### src/rtl/mux8way_pkg.sv
// Shared constants, register-state encoding and select helper for the 8-way channel fabric.
// Latency: none (declarations only).
// Backpressure: not applicable.
package mux8way_pkg;

    localparam int N_CH      = 8;
    localparam int SEL_W     = 3;
    localparam int DEF_WIDTH = 16;

    // Output register occupancy: EMPTY means out/z are stale, FULL means they hold a word.
    typedef enum logic {
        ST_EMPTY = 1'b0,
        ST_FULL  = 1'b1
    } out_state_t;

    // Decode a channel index into its one-hot ready/select vector.
    function automatic logic [N_CH-1:0] onehot8(input logic [SEL_W-1:0] sel);
        onehot8 = 8'b0000_0001 << sel;
    endfunction

endpackage

### src/rtl/rr_arbiter8.sv
// 8-requester arbiter: circular search from last+1 (round-robin), or from 0 when fixed=1.
// Latency: purely combinational, grant valid in the same cycle as req.
// Backpressure: none inside; the caller qualifies the grant with its own load enable.
module rr_arbiter8
    import mux8way_pkg::*;
(
    input  logic [N_CH-1:0]  req,
    input  logic [SEL_W-1:0] last,
    input  logic             fixed,
    output logic [SEL_W-1:0] gnt_idx,
    output logic             gnt_any
);

    logic [SEL_W-1:0] start;
    logic [SEL_W-1:0] idx;

    // Scan from the farthest offset down to the nearest so the nearest requester wins.
    always_comb begin
        gnt_idx = '0;
        gnt_any = 1'b0;
        idx     = '0;
        start   = fixed ? '0 : last + 3'd1;
        for (int k = N_CH - 1; k >= 0; k--) begin
            idx = start + 3'(k);
            if (req[idx]) begin
                gnt_idx = idx;
                gnt_any = 1'b1;
            end
        end
    end

endmodule

### src/rtl/mux8way_rr.sv
// Merges eight valid/ready channels into one registered stream tagged with its source index z.
// Latency: 1 clk from accept (in_ready) to out_valid; full throughput while out_ready=1.
// Backpressure: while FULL and out_ready=0 every in_ready is 0 and out/z/last hold.
module mux8way_rr
    import mux8way_pkg::*;
#(
    parameter int WIDTH     = DEF_WIDTH,
    parameter int FIXED_PRI = 0
) (
    input  logic             clk,
    input  logic             rst_n,
    input  logic [WIDTH-1:0] in0,
    input  logic [WIDTH-1:0] in1,
    input  logic [WIDTH-1:0] in2,
    input  logic [WIDTH-1:0] in3,
    input  logic [WIDTH-1:0] in4,
    input  logic [WIDTH-1:0] in5,
    input  logic [WIDTH-1:0] in6,
    input  logic [WIDTH-1:0] in7,
    input  logic [7:0]       in_valid,
    output logic [7:0]       in_ready,
    output logic [WIDTH-1:0] out,
    output logic [2:0]       z,
    output logic             out_valid,
    input  logic             out_ready,
    output logic             busy
);

    out_state_t       state;
    logic [SEL_W-1:0] last;
    logic [SEL_W-1:0] gnt_idx;
    logic             gnt_any;
    logic             can_load;
    logic             load;
    logic [WIDTH-1:0] in_arr [N_CH];
    logic [WIDTH-1:0] sel_dat;

    rr_arbiter8 u_arb (
        .req     (in_valid),
        .last    (last),
        .fixed   (FIXED_PRI != 0),
        .gnt_idx (gnt_idx),
        .gnt_any (gnt_any)
    );

    assign in_arr[0] = in0;
    assign in_arr[1] = in1;
    assign in_arr[2] = in2;
    assign in_arr[3] = in3;
    assign in_arr[4] = in4;
    assign in_arr[5] = in5;
    assign in_arr[6] = in6;
    assign in_arr[7] = in7;
    assign sel_dat   = in_arr[gnt_idx];

    // The register can take a word when empty or when its current word leaves this cycle.
    // rst_n gates the accept so nothing is handshaken while reset is held.
    assign can_load  = (state == ST_EMPTY) || out_ready;
    assign load      = rst_n && can_load && gnt_any;
    assign in_ready  = load ? onehot8(gnt_idx) : 8'h00;
    assign out_valid = (state == ST_FULL);
    assign busy      = out_valid || (|in_valid);

    // Output register and round-robin pointer; a load overrides a simultaneous drain.
    always_ff @(posedge clk or negedge rst_n) begin
        if (!rst_n) begin
            state <= ST_EMPTY;
            out   <= '0;
            z     <= '0;
            last  <= 3'b111;
        end else if (load) begin
            state <= ST_FULL;
            out   <= sel_dat;
            z     <= gnt_idx;
            last  <= gnt_idx;
        end else if (out_ready && state == ST_FULL) begin
            state <= ST_EMPTY;
        end
    end

endmodule

### config.mk
export PLATFORM = ihp-sg13g2
export DESIGN_NAME = mux8way_rr
export DESIGN_NICKNAME = d
export VERILOG_FILES = /design/src/rtl/mux8way_pkg.sv /design/src/rtl/rr_arbiter8.sv /design/src/rtl/mux8way_rr.sv
export SDC_FILE = /design/constraint.sdc
export NUM_CORES = 1
export LEC_CHECK = 0
export BUFFER_PORTS_ARGS = -buffer_cell sg13g2_buf_2
export CORE_UTILIZATION = 35
export CTS_BUF_LIST = sg13g2_buf_8
export DETAILED_ROUTE_END_ITERATION = 7
export GPL_ROUTABILITY_DRIVEN = 0
export GPL_TIMING_DRIVEN = 0
export PLACE_DENSITY = 0.7
export REMOVE_ABC_BUFFERS = 1
export SLEW_MARGIN = 40
export SYNTH_ARGS = -nofsm -noshare
export SYNTH_HDL_FRONTEND = slang
export SYNTH_HIERARCHICAL = 1
export SYNTH_SLANG_ARGS = --single-unit
### constraint.sdc
create_clock -name clk -period 5.6 [get_ports clk]
set_clock_uncertainty 0.15 [all_clocks]
set_input_delay 1.12 -clock clk [delete_from_list [all_inputs] [get_ports clk]]
set_output_delay 1.12 -clock clk [all_outputs]
set_load 0.03 [all_outputs]
### ihp-sg13g2_excerpts/config.mk
# From ihp-sg13g2/config.mk (excerpt)
# A value set with ?= is a default, which the design's own settings replace.
export DONT_USE_CELLS += \
sg13g2_lgcp_1 \
sg13g2_sighold \
sg13g2_slgcp_1 \
sg13g2_dfrbp_2
export IO_PLACER_V ?= Metal2
export IO_PLACER_H ?= Metal3
export MIN_ROUTING_LAYER    ?= Metal2
export MAX_ROUTING_LAYER    ?= Metal5
### ihp-sg13g2_excerpts/tech.lef
# From ihp-sg13g2/lef/sg13g2_tech.lef (excerpt)
LAYER Metal2
  TYPE ROUTING ;
  DIRECTION VERTICAL ;
  PITCH 0.48 ;
  WIDTH 0.20 ;
END Metal2
LAYER Metal3
  TYPE ROUTING ;
  DIRECTION HORIZONTAL ;
  PITCH 0.42 ;
  WIDTH 0.20 ;
END Metal3
LAYER Metal4
  TYPE ROUTING ;
  DIRECTION VERTICAL ;
  PITCH 0.48 ;
  WIDTH 0.20 ;
END Metal4
LAYER Metal5
  TYPE ROUTING ;
  DIRECTION HORIZONTAL ;
  PITCH 0.42 ;
  WIDTH 0.20 ;
END Metal5
# From ihp-sg13g2/lef/sg13g2_stdcell.lef (excerpt)
SITE CoreSite
  CLASS CORE ;
  SIZE 0.48 BY 3.78 ;
END CoreSite
### ihp-sg13g2_excerpts/setRC.tcl
# From ihp-sg13g2/setRC.tcl (excerpt)
# kohm/um and pF/um, for estimates until the routed wires are extracted.
set_layer_rc -layer Metal2 -resistance 2.53519E-03 -capacitance 1.69121E-04
set_layer_rc -layer Metal3 -resistance 1.54329E-03 -capacitance 1.82832E-04
set_layer_rc -layer Metal4 -resistance 6.31424E-04 -capacitance 1.66454E-04
set_layer_rc -layer Metal5 -resistance 6.84051E-04 -capacitance 8.57431E-05
set_wire_rc -signal -resistance 2.07259E-03 -capacitance 1.73072E-04
set_wire_rc -clock -resistance 2.48603E-03 -capacitance 1.44812E-04
### ihp-sg13g2_excerpts/cells.lib
/* Parts of the Liberty data used for synthesis and timing (excerpt, values as in the source). It
   holds, for a selection of cell families, the type with the most total area after synthesis of the
   first run. It also covers part of the worst setup path after layout of the first run. Delay
   tables are given for some arcs of that path, cut to the rows and columns near its slews and
   loads. Where several tables fit an arc's edges, the slowest sets its delay; tables that set no
   delay on this path are left out. Everything else is left out. */
/* ihp-sg13g2/lib/sg13g2_stdcell_typ_1p20V_25C.lib */
library (sg13g2_stdcell_typ_1p20V_25C) {
  delay_model : table_lookup;
  capacitive_load_unit (1,pf);
  leakage_power_unit : "1pW";
  time_unit : "1ns";
  voltage_unit : "1V";
  nom_temperature : 25;
  nom_voltage : 1.2;
  operating_conditions (sg13g2_stdcell_typ_1p20V_25C) {
    process : 1;
    temperature : 25;
    voltage : 1.2;
  }
  lu_table_template (TIMING_DELAY_7x7ds1) {
    variable_1 : input_net_transition;
    variable_2 : total_output_net_capacitance;
  }
  cell (sg13g2_a21o_1) {
    area : 12.7008;
    pin (X) {
      direction : "output";
      function : "((A1*A2)+B1)";
      max_capacitance : 0.3;
      timing () {
        related_pin : "B1";
        timing_sense : positive_unate;
        timing_type : combinational;
        when : "(A1 * !A2)";
        cell_fall (TIMING_DELAY_7x7ds1) {
          index_1 ("0.0186, 0.0966");
          index_2 ("0.001, 0.0234");
          values ( \
            "0.0901402, 0.154753", \
            "0.12255, 0.187535" \
          );
        }
      }
    }
    pin (A1) {
      direction : "input";
      capacitance : 0.00271758;
      rise_capacitance : 0.00270998;
      fall_capacitance : 0.00272519;
    }
    pin (A2) {
      direction : "input";
      capacitance : 0.00280734;
      rise_capacitance : 0.00285139;
      fall_capacitance : 0.00276328;
    }
    pin (B1) {
      direction : "input";
      capacitance : 0.00263163;
      rise_capacitance : 0.00269596;
      fall_capacitance : 0.00256731;
    }
  }
  cell (sg13g2_buf_2) {
    area : 9.072;
    pin (X) {
      direction : "output";
      function : "A";
      max_capacitance : 0.6;
      timing () {
        related_pin : "A";
        timing_sense : positive_unate;
        timing_type : combinational;
        cell_fall (TIMING_DELAY_7x7ds1) {
          index_1 ("0.0186, 0.0966, 0.174");
          index_2 ("0.001, 0.0468");
          values ( \
            "0.0610477, 0.122568", \
            "0.0973287, 0.160149", \
            "0.121182, 0.185907" \
          );
        }
      }
    }
    pin (A) {
      direction : "input";
      capacitance : 0.00261926;
      rise_capacitance : 0.002663;
      fall_capacitance : 0.00257552;
    }
  }
  cell (sg13g2_dfrbpq_1) {
    area : 48.9888;
    cell_leakage_power : 510.516;
    pin (Q) {
      direction : "output";
      function : "IQ";
      max_capacitance : 0.3;
    }
    pin (CLK) {
      direction : "input";
      capacitance : 0.00276968;
      rise_capacitance : 0.00296935;
      fall_capacitance : 0.00253673;
    }
    pin (D) {
      direction : "input";
      capacitance : 0.00141962;
      rise_capacitance : 0.00140953;
      fall_capacitance : 0.00142972;
    }
    pin (RESET_B) {
      direction : "input";
      capacitance : 0.00508666;
      rise_capacitance : 0.00509659;
      fall_capacitance : 0.00507838;
    }
    ff (IQ,IQN) {
      clear : "RESET_B'";
      clocked_on : "CLK";
      next_state : "D";
    }
  }
  cell (sg13g2_mux2_1) {
    area : 18.144;
    cell_leakage_power : 246.339;
    pin (X) {
      direction : "output";
      function : "(!S*A0)+(S*A1)";
      max_capacitance : 0.3;
      timing () {
        related_pin : "A0";
        timing_sense : positive_unate;
        timing_type : combinational;
        cell_fall (TIMING_DELAY_7x7ds1) {
          index_1 ("0.0186, 0.0966");
          index_2 ("0.001, 0.0234, 0.039");
          values ( \
            "0.0971854, 0.171616, 0.209093", \
            "0.128783, 0.204304, 0.241968" \
          );
        }
      }
    }
    pin (A0) {
      direction : "input";
      capacitance : 0.00278055;
      rise_capacitance : 0.00282301;
      fall_capacitance : 0.00273808;
    }
    pin (A1) {
      direction : "input";
      capacitance : 0.00288461;
      rise_capacitance : 0.0029269;
      fall_capacitance : 0.00284232;
    }
    pin (S) {
      direction : "input";
      capacitance : 0.00505031;
      rise_capacitance : 0.00509659;
      fall_capacitance : 0.00500403;
    }
  }
  cell (sg13g2_nand2b_2) {
    area : 14.5152;
    pin (Y) {
      direction : "output";
      function : "!(!A_N*B)";
      max_capacitance : 0.6;
      timing () {
        related_pin : "A_N";
        timing_sense : positive_unate;
        timing_type : combinational;
        cell_fall (TIMING_DELAY_7x7ds1) {
          index_1 ("0.0966, 0.174");
          index_2 ("0.001, 0.0468");
          values ( \
            "0.122387, 0.226631", \
            "0.148539, 0.254066" \
          );
        }
      }
    }
    pin (A_N) {
      direction : "input";
      capacitance : 0.00219968;
      rise_capacitance : 0.00223209;
      fall_capacitance : 0.00216728;
    }
    pin (B) {
      direction : "input";
      capacitance : 0.00561566;
      rise_capacitance : 0.00570838;
      fall_capacitance : 0.00552294;
    }
  }
  cell (sg13g2_nor4_1) {
    area : 10.8864;
    pin (Y) {
      direction : "output";
      function : "!(A+B+C+D)";
      max_capacitance : 0.3;
      timing () {
        related_pin : "D";
        timing_sense : negative_unate;
        timing_type : combinational;
        cell_rise (TIMING_DELAY_7x7ds1) {
          index_1 ("0.0186, 0.0966");
          index_2 ("0.001, 0.0234");
          values ( \
            "0.0712824, 0.340684", \
            "0.0957404, 0.36616" \
          );
        }
      }
    }
    pin (A) {
      direction : "input";
      capacitance : 0.00298675;
      rise_capacitance : 0.0029524;
      fall_capacitance : 0.00302109;
    }
    pin (B) {
      direction : "input";
      capacitance : 0.003003;
      rise_capacitance : 0.00299387;
      fall_capacitance : 0.00301212;
    }
    pin (C) {
      direction : "input";
      capacitance : 0.00297233;
      rise_capacitance : 0.00298617;
      fall_capacitance : 0.00295848;
    }
    pin (D) {
      direction : "input";
      capacitance : 0.00283259;
      rise_capacitance : 0.00292446;
      fall_capacitance : 0.00274073;
    }
  }
  cell (sg13g2_o21ai_1) {
    area : 9.072;
    cell_leakage_power : 126.64;
    pin (Y) {
      direction : "output";
      function : "!((A1+A2)*B1)";
      max_capacitance : 0.3;
      timing () {
        related_pin : "A1";
        timing_sense : negative_unate;
        timing_type : combinational;
        cell_rise (TIMING_DELAY_7x7ds1) {
          index_1 ("0.0186, 0.0966, 0.174");
          index_2 ("0.001, 0.0234");
          values ( \
            "0.0668415, 0.223627", \
            "0.0953483, 0.256032", \
            "0.113884, 0.283765" \
          );
        }
      }
    }
    pin (A1) {
      direction : "input";
      capacitance : 0.00337155;
      rise_capacitance : 0.00346418;
      fall_capacitance : 0.00327892;
    }
    pin (A2) {
      direction : "input";
      capacitance : 0.0033406;
      rise_capacitance : 0.00352754;
      fall_capacitance : 0.00315366;
    }
    pin (B1) {
      direction : "input";
      capacitance : 0.00320963;
      rise_capacitance : 0.00329962;
      fall_capacitance : 0.00311964;
    }
  }
}
The excerpt's cells in the synthesized netlist of the first run
{"lib_cell": "dfrbpq_1", "n": 23, "area_um2": 1126.7}
{"lib_cell": "mux2_1", "n": 38, "area_um2": 689.5}
{"lib_cell": "o21ai_1", "n": 42, "area_um2": 381.0}
{"lib_cell": "buf_2", "n": 18, "area_um2": 163.3}
{"lib_cell": "a21o_1", "n": 11, "area_um2": 139.7}
{"lib_cell": "nor4_1", "n": 5, "area_um2": 54.4}
{"lib_cell": "nand2b_2", "n": 1, "area_um2": 14.5}
{"lib_cell": "types not in the excerpt (28)", "n": 301, "area_um2": 3127.5}
{"lib_cell": "total", "n": 439, "area_um2": 5696.7}

Cell delays on the worst setup path of the routed design of the first run
Loads are pin plus wire capacitance. Wire resistance can move a delay away from a plain table lookup.
{"block": "layout_launch", "path_type": "input-to-output", "port_arrival_ns": 1.1200}
{"lib_cell": "buf_2", "arc": "A to X", "edges": "fall to fall", "wire_delay_in_ns": 0.0000, "in_slew_ns": 0.0001, "fanout": 7, "load_cap_pF": 0.0320, "arc_delay_ns": 0.0934}
{"lib_cell": "nor4_1", "arc": "D to Y", "edges": "fall to rise", "wire_delay_in_ns": 0.0005, "in_slew_ns": 0.0606, "fanout": 2, "load_cap_pF": 0.0083, "arc_delay_ns": 0.1721}
{"lib_cell": "a221oi_1", "arc": "C1 to Y", "edges": "rise to fall", "wire_delay_in_ns": 0.0001, "in_slew_ns": 0.1953, "fanout": 2, "load_cap_pF": 0.0076, "arc_delay_ns": 0.0956}
{"lib_cell": "and3_1", "arc": "C to X", "edges": "fall to fall", "wire_delay_in_ns": 0.0000, "in_slew_ns": 0.1218, "fanout": 2, "load_cap_pF": 0.0096, "arc_delay_ns": 0.1390}
{"lib_cell": "mux2_1", "arc": "A0 to X", "edges": "fall to fall", "wire_delay_in_ns": 0.0001, "in_slew_ns": 0.0422, "fanout": 2, "load_cap_pF": 0.0085, "arc_delay_ns": 0.1319}
{"lib_cell": "o21ai_1", "arc": "A1 to Y", "edges": "fall to rise", "wire_delay_in_ns": 0.0001, "in_slew_ns": 0.0532, "fanout": 1, "load_cap_pF": 0.0045, "arc_delay_ns": 0.1046}
{"lib_cell": "a21oi_1", "arc": "A1 to Y", "edges": "rise to fall", "wire_delay_in_ns": 0.0000, "in_slew_ns": 0.0831, "fanout": 1, "load_cap_pF": 0.0037, "arc_delay_ns": 0.0765}
{"lib_cell": "a21o_1", "arc": "B1 to X", "edges": "fall to fall", "wire_delay_in_ns": 0.0000, "in_slew_ns": 0.0523, "fanout": 1, "load_cap_pF": 0.0048, "arc_delay_ns": 0.1152}
{"lib_cell": "buf_1", "arc": "A to X", "edges": "fall to fall", "wire_delay_in_ns": 0.0000, "in_slew_ns": 0.0322, "fanout": 4, "load_cap_pF": 0.0207, "arc_delay_ns": 0.1070}
{"lib_cell": "buf_1", "arc": "A to X", "edges": "fall to fall", "wire_delay_in_ns": 0.0002, "in_slew_ns": 0.0721, "fanout": 8, "load_cap_pF": 0.0455, "arc_delay_ns": 0.1804}
{"lib_cell": "buf_1", "arc": "A to X", "edges": "fall to fall", "wire_delay_in_ns": 0.0005, "in_slew_ns": 0.1454, "fanout": 8, "load_cap_pF": 0.0418, "arc_delay_ns": 0.1965}
{"lib_cell": "or2_1", "arc": "B to X", "edges": "fall to fall", "wire_delay_in_ns": 0.0002, "in_slew_ns": 0.1348, "fanout": 6, "load_cap_pF": 0.0359, "arc_delay_ns": 0.2243}
{"lib_cell": "nand2b_2", "arc": "A_N to Y", "edges": "fall to fall", "wire_delay_in_ns": 0.0008, "in_slew_ns": 0.1230, "fanout": 8, "load_cap_pF": 0.0369, "arc_delay_ns": 0.2130}
{"lib_cell": "nor2_1", "arc": "B to Y", "edges": "fall to rise", "wire_delay_in_ns": 0.0005, "in_slew_ns": 0.1488, "fanout": 1, "load_cap_pF": 0.0037, "arc_delay_ns": 0.0859}
{"lib_cell": "buf_2", "arc": "A to X", "edges": "rise to rise", "wire_delay_in_ns": 0.0000, "in_slew_ns": 0.0708, "fanout": 1, "load_cap_pF": 0.0379, "arc_delay_ns": 0.1377}
{"block": "layout_path_end", "arrival_time_ns": 3.1967, "required_time_ns": 4.3300, "path_slack_ns": 1.1333}

==> results.cfg, run 1 <==
[power]
vdd.ir_drop.worst_mv = 2.54
powerDensity_nw_per_um2 = 226
finalPower_mw = 1.63
p_leak_nw = 572

[clock_tree]
hold_buffers = 0
cts_buffers = 5
root_buffer = buf_8
h-tree-depth = 2
cts-resized-gates = 0
clockBufferDepth = 2
clk_pin_slew_ns = 0.03
cts_tree = done
clock_sinks = 23
insertion_delay_ns = 0.14
post-cts-setup-buffer-count = 0

[routing]
postRouteAntennaNets = 0
route.metal4.wl_um = 617
initialDrtViolationCount = 140
wl_per_cell_um = 27.8
dr.pass1.iters = 4
dr_wl_metal3_mm = 8.21
drc = 0
via_count = 3767
routed_wl_mm = 17.6
metal2_length_mm = 8.72
via_per_inst = 5.97

[setup_path]
cpMostUsedCell = buf_1
worst_path_max_delay_cell = or2_1
end_kind = output pin
path_buf_inv = 5
crit_chain = buf_2 > nor4_1 > a221oi_1 > and3_1 > mux2_1 > o21ai_1 > a21oi_1 > a21o_1 > buf_1 > buf_1 > buf_1 > or2_1 > nand2b_2 > nor2_1 > buf_2
cp_max_fo = 8
worst-setup-path-type = input port to output pin
worstSetupStartpointType = input port
slowest_delay_ns = 0.22
cp_data_required_time_ns = 4.33
critPathTopFamily = simple AND/OR/NAND/NOR gates
cp.arrival_ns = 3.20

[synth]
synthFlopType = dfrbpq_1
yosysMostFrequentCell = nand2_1
ys_types = 35
synth_area_per_cell_sq_um = 13.0
ys_seq_area_frac = 0.198
synth_largest_area_cell = dfrbpq_1
synth_top_area_frac = 0.198
netlist_top_cells_area = dfrbpq_1 20%, mux2_1 12%, o21ai_1 6.7%, nand2_1 6.4%, a21oi_1 6.1%
synth_common_cells = 50 x nand2_1, 42 x o21ai_1, 38 x a21oi_1, 38 x mux2_1, 38 x nand2b_1
synth-seq-cells = 23
synthCells = 439
synthesis.area_sq_um = 5700
synth_warnings = 4

[die]
die-area_sq_um = 26400
initial_core_util = 0.359
core_sq_um = 15900
ios = 168
die_h_um = 163
die_x_um = 163
nWellTaps = 0
rows = 33

[global_routing]
grt_pass1_vias = 3968
overflow = 0
grt_max_degree = 20
antenna_found_initial = 0
track_usage = 0.0877
grt_pass1_wl_mm = 26.6

[layout]
utilization = 0.456
area_delta_synth_final_pct = 27.0
fill_cells = 1025
finalInstanceArea_sq_um = 7230
antennaDiodeCount = 0
fin_nets = 771
layout-drive-gt1-share = 0.295

[timing]
worstMarginPinSlew_ns = 0.552
hold_viol = 0
setup_violations = 0
rsz0062_at_grt = false
drv_fanout = 0
min_period_ns = 4.47
period_share = 0.798
slew_violations = 0
fmax_mhz = 224
max-slew-margin-rel = 0.780

[place]
place_hpwl_mm = 14.9
dpl_cell_area_sq_um = 7110
io_buffers = 167

[worst_hold_path]
hold_path_class = flop to flop

[status]
status = finished clean

[job]
max_cap_violations = 0
==> worst reg2reg max path, stage by stage, from the launching register on <==
cell,delay [ns]
dfrbpq_1,0.18
inv_1,0.03
buf_1,0.13
buf_1,0.18
nor2b_2,0.14
o21ai_1,0.46
mux2_1,0.29
a221oi_1,0.16
nor3_1,0.06
o21ai_1,0.19
buf_1,0.25
buf_1,0.27
nand2b_1,0.17
buf_1,0.20
or2_1,0.16
o21ai_1,0.09
o21ai_1,0.08
==> state kept, by name, indices dropped and copies added, names as in the netlist <==
register   cells
out           16
z              3
out_valid      1
last           3
==> per-stage QoR <==
stage	hold slack [ns]	setup TNS [ns]	worst slack, ns	std cells
after detailed placement	0.125	0	1.15	625
after CTS	0.133	0	1.15	631
after global routing	0.144	0	0.944	631
after floorplan	0.131	0	0.0974	408
after global placement	0.121	-4.40	-0.846	575
final	0.129	0	1.13	631
==> final timing paths <==
| path | startpoint | to | slack, ns | cells past startpoint |
|---|---|---|---|---|
| max | in_valid[7] | in_ready[0] | 1.13 | 15 |
| min | out[2]$_DFFE_PN0P_ | out[2]$_DFFE_PN0P_ | 0.13 | 2 |
| max reg2reg | last[0]$_DFFE_PN1P_ | out[7]$_DFFE_PN0P_ | 2.28 | 16 |
| min reg2reg | out[2]$_DFFE_PN0P_ | out[2]$_DFFE_PN0P_ | 0.13 | 2 |
| max in group asynchronous | rst_n | out[11]$_DFFE_PN0P_ | 3.85 | 3 |
| min in group asynchronous | rst_n | last[1]$_DFFE_PN1P_ | 1.29 | 3 |
==> cell usage in the layout, fill, tap and decap left out, drive strengths merged <==
master	Yosys	final
nor2	27	27
dfrbpq	23	23
and2	9	9
mux2	41	41
or2	10	10
nor3	13	13
or3	2	2
nand3b	4	4
nor4	5	5
nand2	50	50
nand2b	39	39
xnor2	1	1
tielo	1	3
a22oi	14	14
buf	33	222
and3	1	1
mux4	8	8
or4	1	1
a221oi	17	17
a21o	11	11
o21ai	42	42
inv	26	27
nor2b	8	8
a21oi	39	39
nand3	14	14
==> metal layers <==
layer,up-vias,share of wire,track usage
Metal5,-,0,0
Metal4,0,0.035,0.00208
Metal3,84,0.47,0.146
Metal2,1721,0.50,0.209
Metal1,1962,-,-
==> cell families after synthesis <==
logic type,share of synthesized area
and+or+nand+nor,0.279
AOI/OAI and AO/OA,0.224
buffers and inverters,0.110
xor gates and xnor gates,0.00255
DFF,0.198
other,0.00127
muxes,0.185
==> layout make-up <==
type / instances / area (sq um) / area share
multi-input combinational: 356 / 3940 / 0.545
timing repair buffer: 217 / 1880 / 0.260
sequential: 23 / 1130 / 0.156
inverter: 26 / 145 / 0.0201
clock buffer: 5 / 118 / 0.0163
tie: 3 / 21.8 / 0.00301
clock inverter: 1 / 5.44 / 0.000752
==> report_power, final <==
part           switching [mW]  total [mW]  internal [mW]
logic                   0.656        1.18          0.522
registers              0.0211       0.347          0.326
clock network          0.0410       0.108         0.0664
total                   0.718        1.63          0.914
(Power assumes the default switching activity.)
==> run 2: changes to the inputs <==
--- a/config.mk
+++ b/config.mk
@@ -11,7 +11,7 @@
 export DETAILED_ROUTE_END_ITERATION = 7
 export GPL_ROUTABILITY_DRIVEN = 0
 export GPL_TIMING_DRIVEN = 0
-export PLACE_DENSITY = 0.7
+export PLACE_DENSITY = 0.72
 export REMOVE_ABC_BUFFERS = 1
 export SLEW_MARGIN = 40
 export SYNTH_ARGS = -nofsm -noshare
==> constraint.sdc (replaced) <==
create_clock -name clk -period 3.7 [get_ports clk]
set_clock_uncertainty 0.15 [all_clocks]
set_input_delay 0.74 -clock clk [delete_from_list [all_inputs] [get_ports clk]]
set_output_delay 0.74 -clock clk [all_outputs]
set_load 0.03 [all_outputs]
==> run 2 against run 1 <==
  * Final area grew 0.38%
  * Core utilization increased by 0.17 points
  * Clock-buffer cell count unchanged
  * Total power is 52% higher
  * Critical path type unchanged
  * Critical endpoint unchanged
  * Largest power group unchanged
==> results.cfg, run 2 (synthesized netlist as in run 1, its figures left out) <==
[clock_tree]
cts_tree = done
cts_buffers = 5
root_buffer = buf_8
clock_sinks = 23
clk_pin_slew_ns = 0.03
clockBufferDepth = 2
insertion_delay_ns = 0.14
h-tree-depth = 2
hold_buffers = 0

[worst_hold_path]
hold_path_class = flop to flop

[die]
ios = 168
die_x_um = 163
nWellTaps = 0
rows = 33
initial_core_util = 0.359
die_h_um = 163
die-area_sq_um = 26400
core_sq_um = 15900

[setup_path]
crit_chain = buf_2 > inv_1 > mux2_1 > a221oi_1 > mux2_1 > nand2b_1 > nand3_1 > a21o_1 > buf_1 > buf_1 > or2_2 > nand2b_2 > nor2_1 > buf_2
cp_data_required_time_ns = 2.81
worst-setup-path-type = input port to output pin
worstSetupStartpointType = input port
cp.arrival_ns = 2.64
slowest_delay_ns = 0.23
worst_path_max_delay_cell = or2_2
end_kind = output pin
cp_max_fo = 8

[place]
place_hpwl_mm = 15.3
dp_slack_ns = -0.0429
dpl_cell_area_sq_um = 7090
io_buffers = 167

[timing]
fin_ws_ns = 0.173
min_period_ns = 3.53
max-slew-margin-rel = 0.901
drv_fanout = 0
period_share = 0.953
slew_violations = 0
worstMarginPinSlew_ns = 0.249
hold_viol = 0
setup_violations = 0
fmax_mhz = 284

[layout]
reg.largest.list = out x16, last x3, z x3
finalInstanceArea_sq_um = 7260
antennaDiodeCount = 0
area_delta_synth_final_pct = 27.5
layout_common_cells = 177 x buf_2, 49 x nand2_1, 42 x o21ai_1
utilization = 0.458
regMostFlops = out
fin_nets = 770
largest_reg_flops = 16
final_common_cell = buf_2
layout-drive-gt1-share = 0.316

[global_routing]
overflow = 0
grt_pass1_wl_mm = 26.8
grt_max_degree = 20
grt_pass1_vias = 3926
track_usage = 0.0893
antenna_found_initial = 0

[power]
p_leak_nw = 574
powerDensity_nw_per_um2 = 342
power_frac_comb = 0.724
power_switching_mw = 1.09
internal_power_mw = 1.40
p_sw_frac = 0.437
vdd.ir_drop.worst_mv = 2.93
seq_power_share = 0.212
clkPwrFrac = 0.064

[routing]
via_count = 3778
postRouteAntennaNets = 0
initialDrtViolationCount = 219
via_per_inst = 6.00
dr.pass1.iters = 4
wl_per_cell_um = 28.4
drc = 0
routed_wl_mm = 17.9

[status]
status = finished clean

[job]
max_cap_violations = 0
## run 2: cell count changes in the layout (fill, tap and decap cells not counted), sizes merged
cell  change
buf       -1
## run 2: worst max-delay path, delay by kind of cell
family	cells	cell delay [ns]
multiplexers	2	0.30
buffers and inverters	5	0.60
AND/OR/NAND/NOR	5	0.67
AO/OA/AOI/OAI	2	0.33
## run 2: area by class of cell
| type | instances | area, sq um |
|---|---|---|
| timing repair buffer | 216 | 1890 |
| multi-input combinational | 356 | 3960 |
| clock buffer | 5 | 118 |
| fill | 1019 | 8610 |
| inverter | 26 | 145 |
| clock inverter | 1 | 5.44 |
| tie | 3 | 21.8 |
| sequential | 23 | 1130 |
## run 2: power by group through the flow
stage                     logic [mW]  registers (mW)  clock network [mW]
after global placement          1.88           0.525                   0
after CTS                       1.76           0.527               0.161
after global routing            1.94           0.537               0.172
after floorplan                 1.33           0.612                   0
final                           1.80           0.526               0.160
after detailed placement        1.76           0.528                   0
## run 2: metal layers
| layer | track usage | wire, um |
|---|---|---|
| Metal2 | 0.212 | 8770 |
| Metal5 | 0 | 0 |
| Metal3 | 0.151 | 8610 |
| Metal4 | 0 | 504 |
## run 2: stage by stage
step	instances	power (mW)	TNS, ns	hold slack (ns)
floorplan	408	1.95	-15.14	0.131
global placement	575	2.40	-38.62	0.121
detailed placement	622	2.29	-0.0429	0.127
CTS	629	2.45	0	0.134
global route	630	2.65	-0.00262	0.148
finish	630	2.48	0	0.133
## run 2: final timing paths
check | to | cells past startpoint | startpoint | slack (ns)
worst max-delay path | in_ready[0] | 14 | in_valid[5] | 0.17
worst min-delay path | out[5]$_DFFE_PN0P_ | 2 | out[5]$_DFFE_PN0P_ | 0.13
worst max register to register | out[3]$_DFFE_PN0P_ | 18 | last[0]$_DFFE_PN1P_ | 0.64
worst min register to register | out[5]$_DFFE_PN0P_ | 2 | out[5]$_DFFE_PN0P_ | 0.13
max in group asynchronous | out[10]$_DFFE_PN0P_ | 3 | rst_n | 2.29
min in group asynchronous | out[5]$_DFFE_PN0P_ | 2 | rst_n | 0.80
## run 2: repair_timing
action,4_1_cts,5_1_grt
cloned,0,0
gates resized for setup,1,10
pin swaps,1,2
setup endpoints to repair,7,7
setup buffers,1,2
==> run 3: changes to the inputs <==
==> constraint.sdc (replaced) <==
create_clock -name clk -period 3.05 [get_ports clk]
set_clock_uncertainty 0.15 [all_clocks]
set_input_delay 0.61 -clock clk [delete_from_list [all_inputs] [get_ports clk]]
set_output_delay 0.61 -clock clk [all_outputs]
set_load 0.03 [all_outputs]
==> run 3 against run 2 <==
  * Cell count increased by 1.9%
  * Largest cell class unchanged
  * Critical path depth decreased by 1
  * Clock-buffer cell count unchanged
  * Die area unchanged
  * Critical endpoint unchanged
==> results.cfg, run 3 (synthesized netlist as in run 1, its figures left out) <==
[status]
status = finished clean

[layout]
antennaDiodeCount = 0
largest_reg_flops = 16
reg.largest.list = out x16, last x3, z x3
regArea_sq_um = 1130
multiInputGateArea_sq_um = 3980
fill_cells = 1010
final_common_cell = buf_2
fin_nets = 782
layout_common_cells = 175 x buf_2, 49 x nand2_1, 42 x o21ai_1
area_delta_synth_final_pct = 31.5
layout-drive-gt1-share = 0.343
regMostFlops = out
fin_cells = 642

[die]
rows = 33
die_h_um = 163
die-area_sq_um = 26400
core_sq_um = 15900
ios = 168
initial_core_util = 0.359
nWellTaps = 0
die_x_um = 163

[timing]
hold-worst-slack_ns = 0.134
drv_fanout = 0
hold_viol = 0
min_period_ns = 2.97
setup_violations = 0
fmax_mhz = 337
worstMarginPinSlew_ns = 0.250
period_share = 0.973
slew_violations = 0
max-slew-margin-rel = 0.900

[routing]
routed_wl_mm = 18.3
wl_per_cell_um = 28.5
drc = 0
via_per_inst = 6.05
via_count = 3885
postRouteAntennaNets = 0
initialDrtViolationCount = 234
dr.pass1.iters = 5

[global_routing]
overflow = 0
grt_pass1_wl_mm = 27.1
antenna_found_initial = 0
track_usage = 0.0902
grt_pass1_vias = 3955
grt_max_degree = 20

[clock_tree]
hold_buffers = 0
clock_sinks = 23
cts_buffers = 5
h-tree-depth = 2
cts_tree = done
root_buffer = buf_8
clockBufferDepth = 2
clk_pin_slew_ns = 0.03
insertion_delay_ns = 0.14

[place]
place_hpwl_mm = 15.3
io_buffers = 167
placedCellCount = 622

[job]
max_cap_violations = 0

[power]
p_leak_nw = 564
powerDensity_nw_per_um2 = 421
vdd.ir_drop.worst_mv = 6.71

[worst_hold_path]
hold_path_class = flop to flop
hold_depth = 2

[setup_path]
end_kind = output pin
cp.arrival_ns = 2.21
cp_data_required_time_ns = 2.29
worst-r2r-cell-count = 20
cp_max_fo = 8
worstSetupStartpointType = input port
worst-setup-path-type = input port to output pin
-- run 3: cell count changes in the layout (fill, tap and decap cells not counted), sizes merged --
cell | before | now
buf | 221 | 233
-- run 3: repair_timing --
action	in CTS	in global routing
endpoints found under the setup margin	24	11
setup buffers	10	7
pin swaps	4	7
gates resized for setup	25	19
hold endpoints to repair	0	0
-- run 3: layer usage --
layer   vias up  global-route usage  wire length (um)
Metal1     1980                   -                 -
Metal5        -                   0                 7
Metal3      137               0.150              8590
Metal2     1764               0.217              9020
Metal4        4            0.000867               683
-- run 3: critical path, stage by stage --
cell	delay, ns
buf_2	0.09
inv_1	0.07
mux2_1	0.13
a221oi_1	0.22
mux2_1	0.17
nand2b_1	0.08
nand3_1	0.09
a21o_2	0.18
buf_4	0.11
or2_2	0.16
nand2b_2	0.11
nor2_1	0.05
buf_2	0.13
-- run 3: final cells by class --
class,instances,area share
inverters,26,0.0208
repair buffers,228,0.278
multi-input cells,356,0.531
flip-flops and latches,23,0.150
clock buffers,5,0.0157
clock inverters,1,0.000726
tie cells,3,0.00291
-- run 3: final timing paths --
| path | start | endpoint | slack (ns) |
|---|---|---|---|
| max | in_valid[4] | in_ready[0] | 0.08 |
| min | out[7]$_DFFE_PN0P_ | out[7]$_DFFE_PN0P_ | 0.13 |
| max reg2reg | last[2]$_DFFE_PN1P_ | out[3]$_DFFE_PN0P_ | 0.20 |
| min reg2reg | out[7]$_DFFE_PN0P_ | out[7]$_DFFE_PN0P_ | 0.13 |
| max in group asynchronous | rst_n | out[10]$_DFFE_PN0P_ | 1.77 |
| min in group asynchronous | rst_n | out[5]$_DFFE_PN0P_ | 0.66 |
-- run 3: report_power, final --
part / internal (mW) / switching [mW]
Sequential: 0.598 / 0.0422
Clock: 0.122 / 0.0712
Combinational: 1.08 / 1.24
Total: 1.80 / 1.35
-- run 3: through the flow --
| stage | utilization | instance area, sq um | worst slack (ns) | setup TNS [ns] | power, mW |
|---|---|---|---|---|---|
| 5_1_grt | 0.472 | 7490 | -0.00566 | -0.00566 | 3.37 |
| 2_1_floorplan | - | 5230 | -1.48 | -28.83 | 2.36 |
| 3_5_place_dp | 0.447 | 7090 | -0.563 | -4.71 | 2.77 |
| 4_1_cts | 0.464 | 7370 | 0.00626 | 0 | 3.07 |
| 6_report | 0.472 | 7490 | 0.0831 | 0 | 3.16 |
| 3_3_place_gp | 0.425 | 6750 | -2.56 | -53.94 | 2.92 |
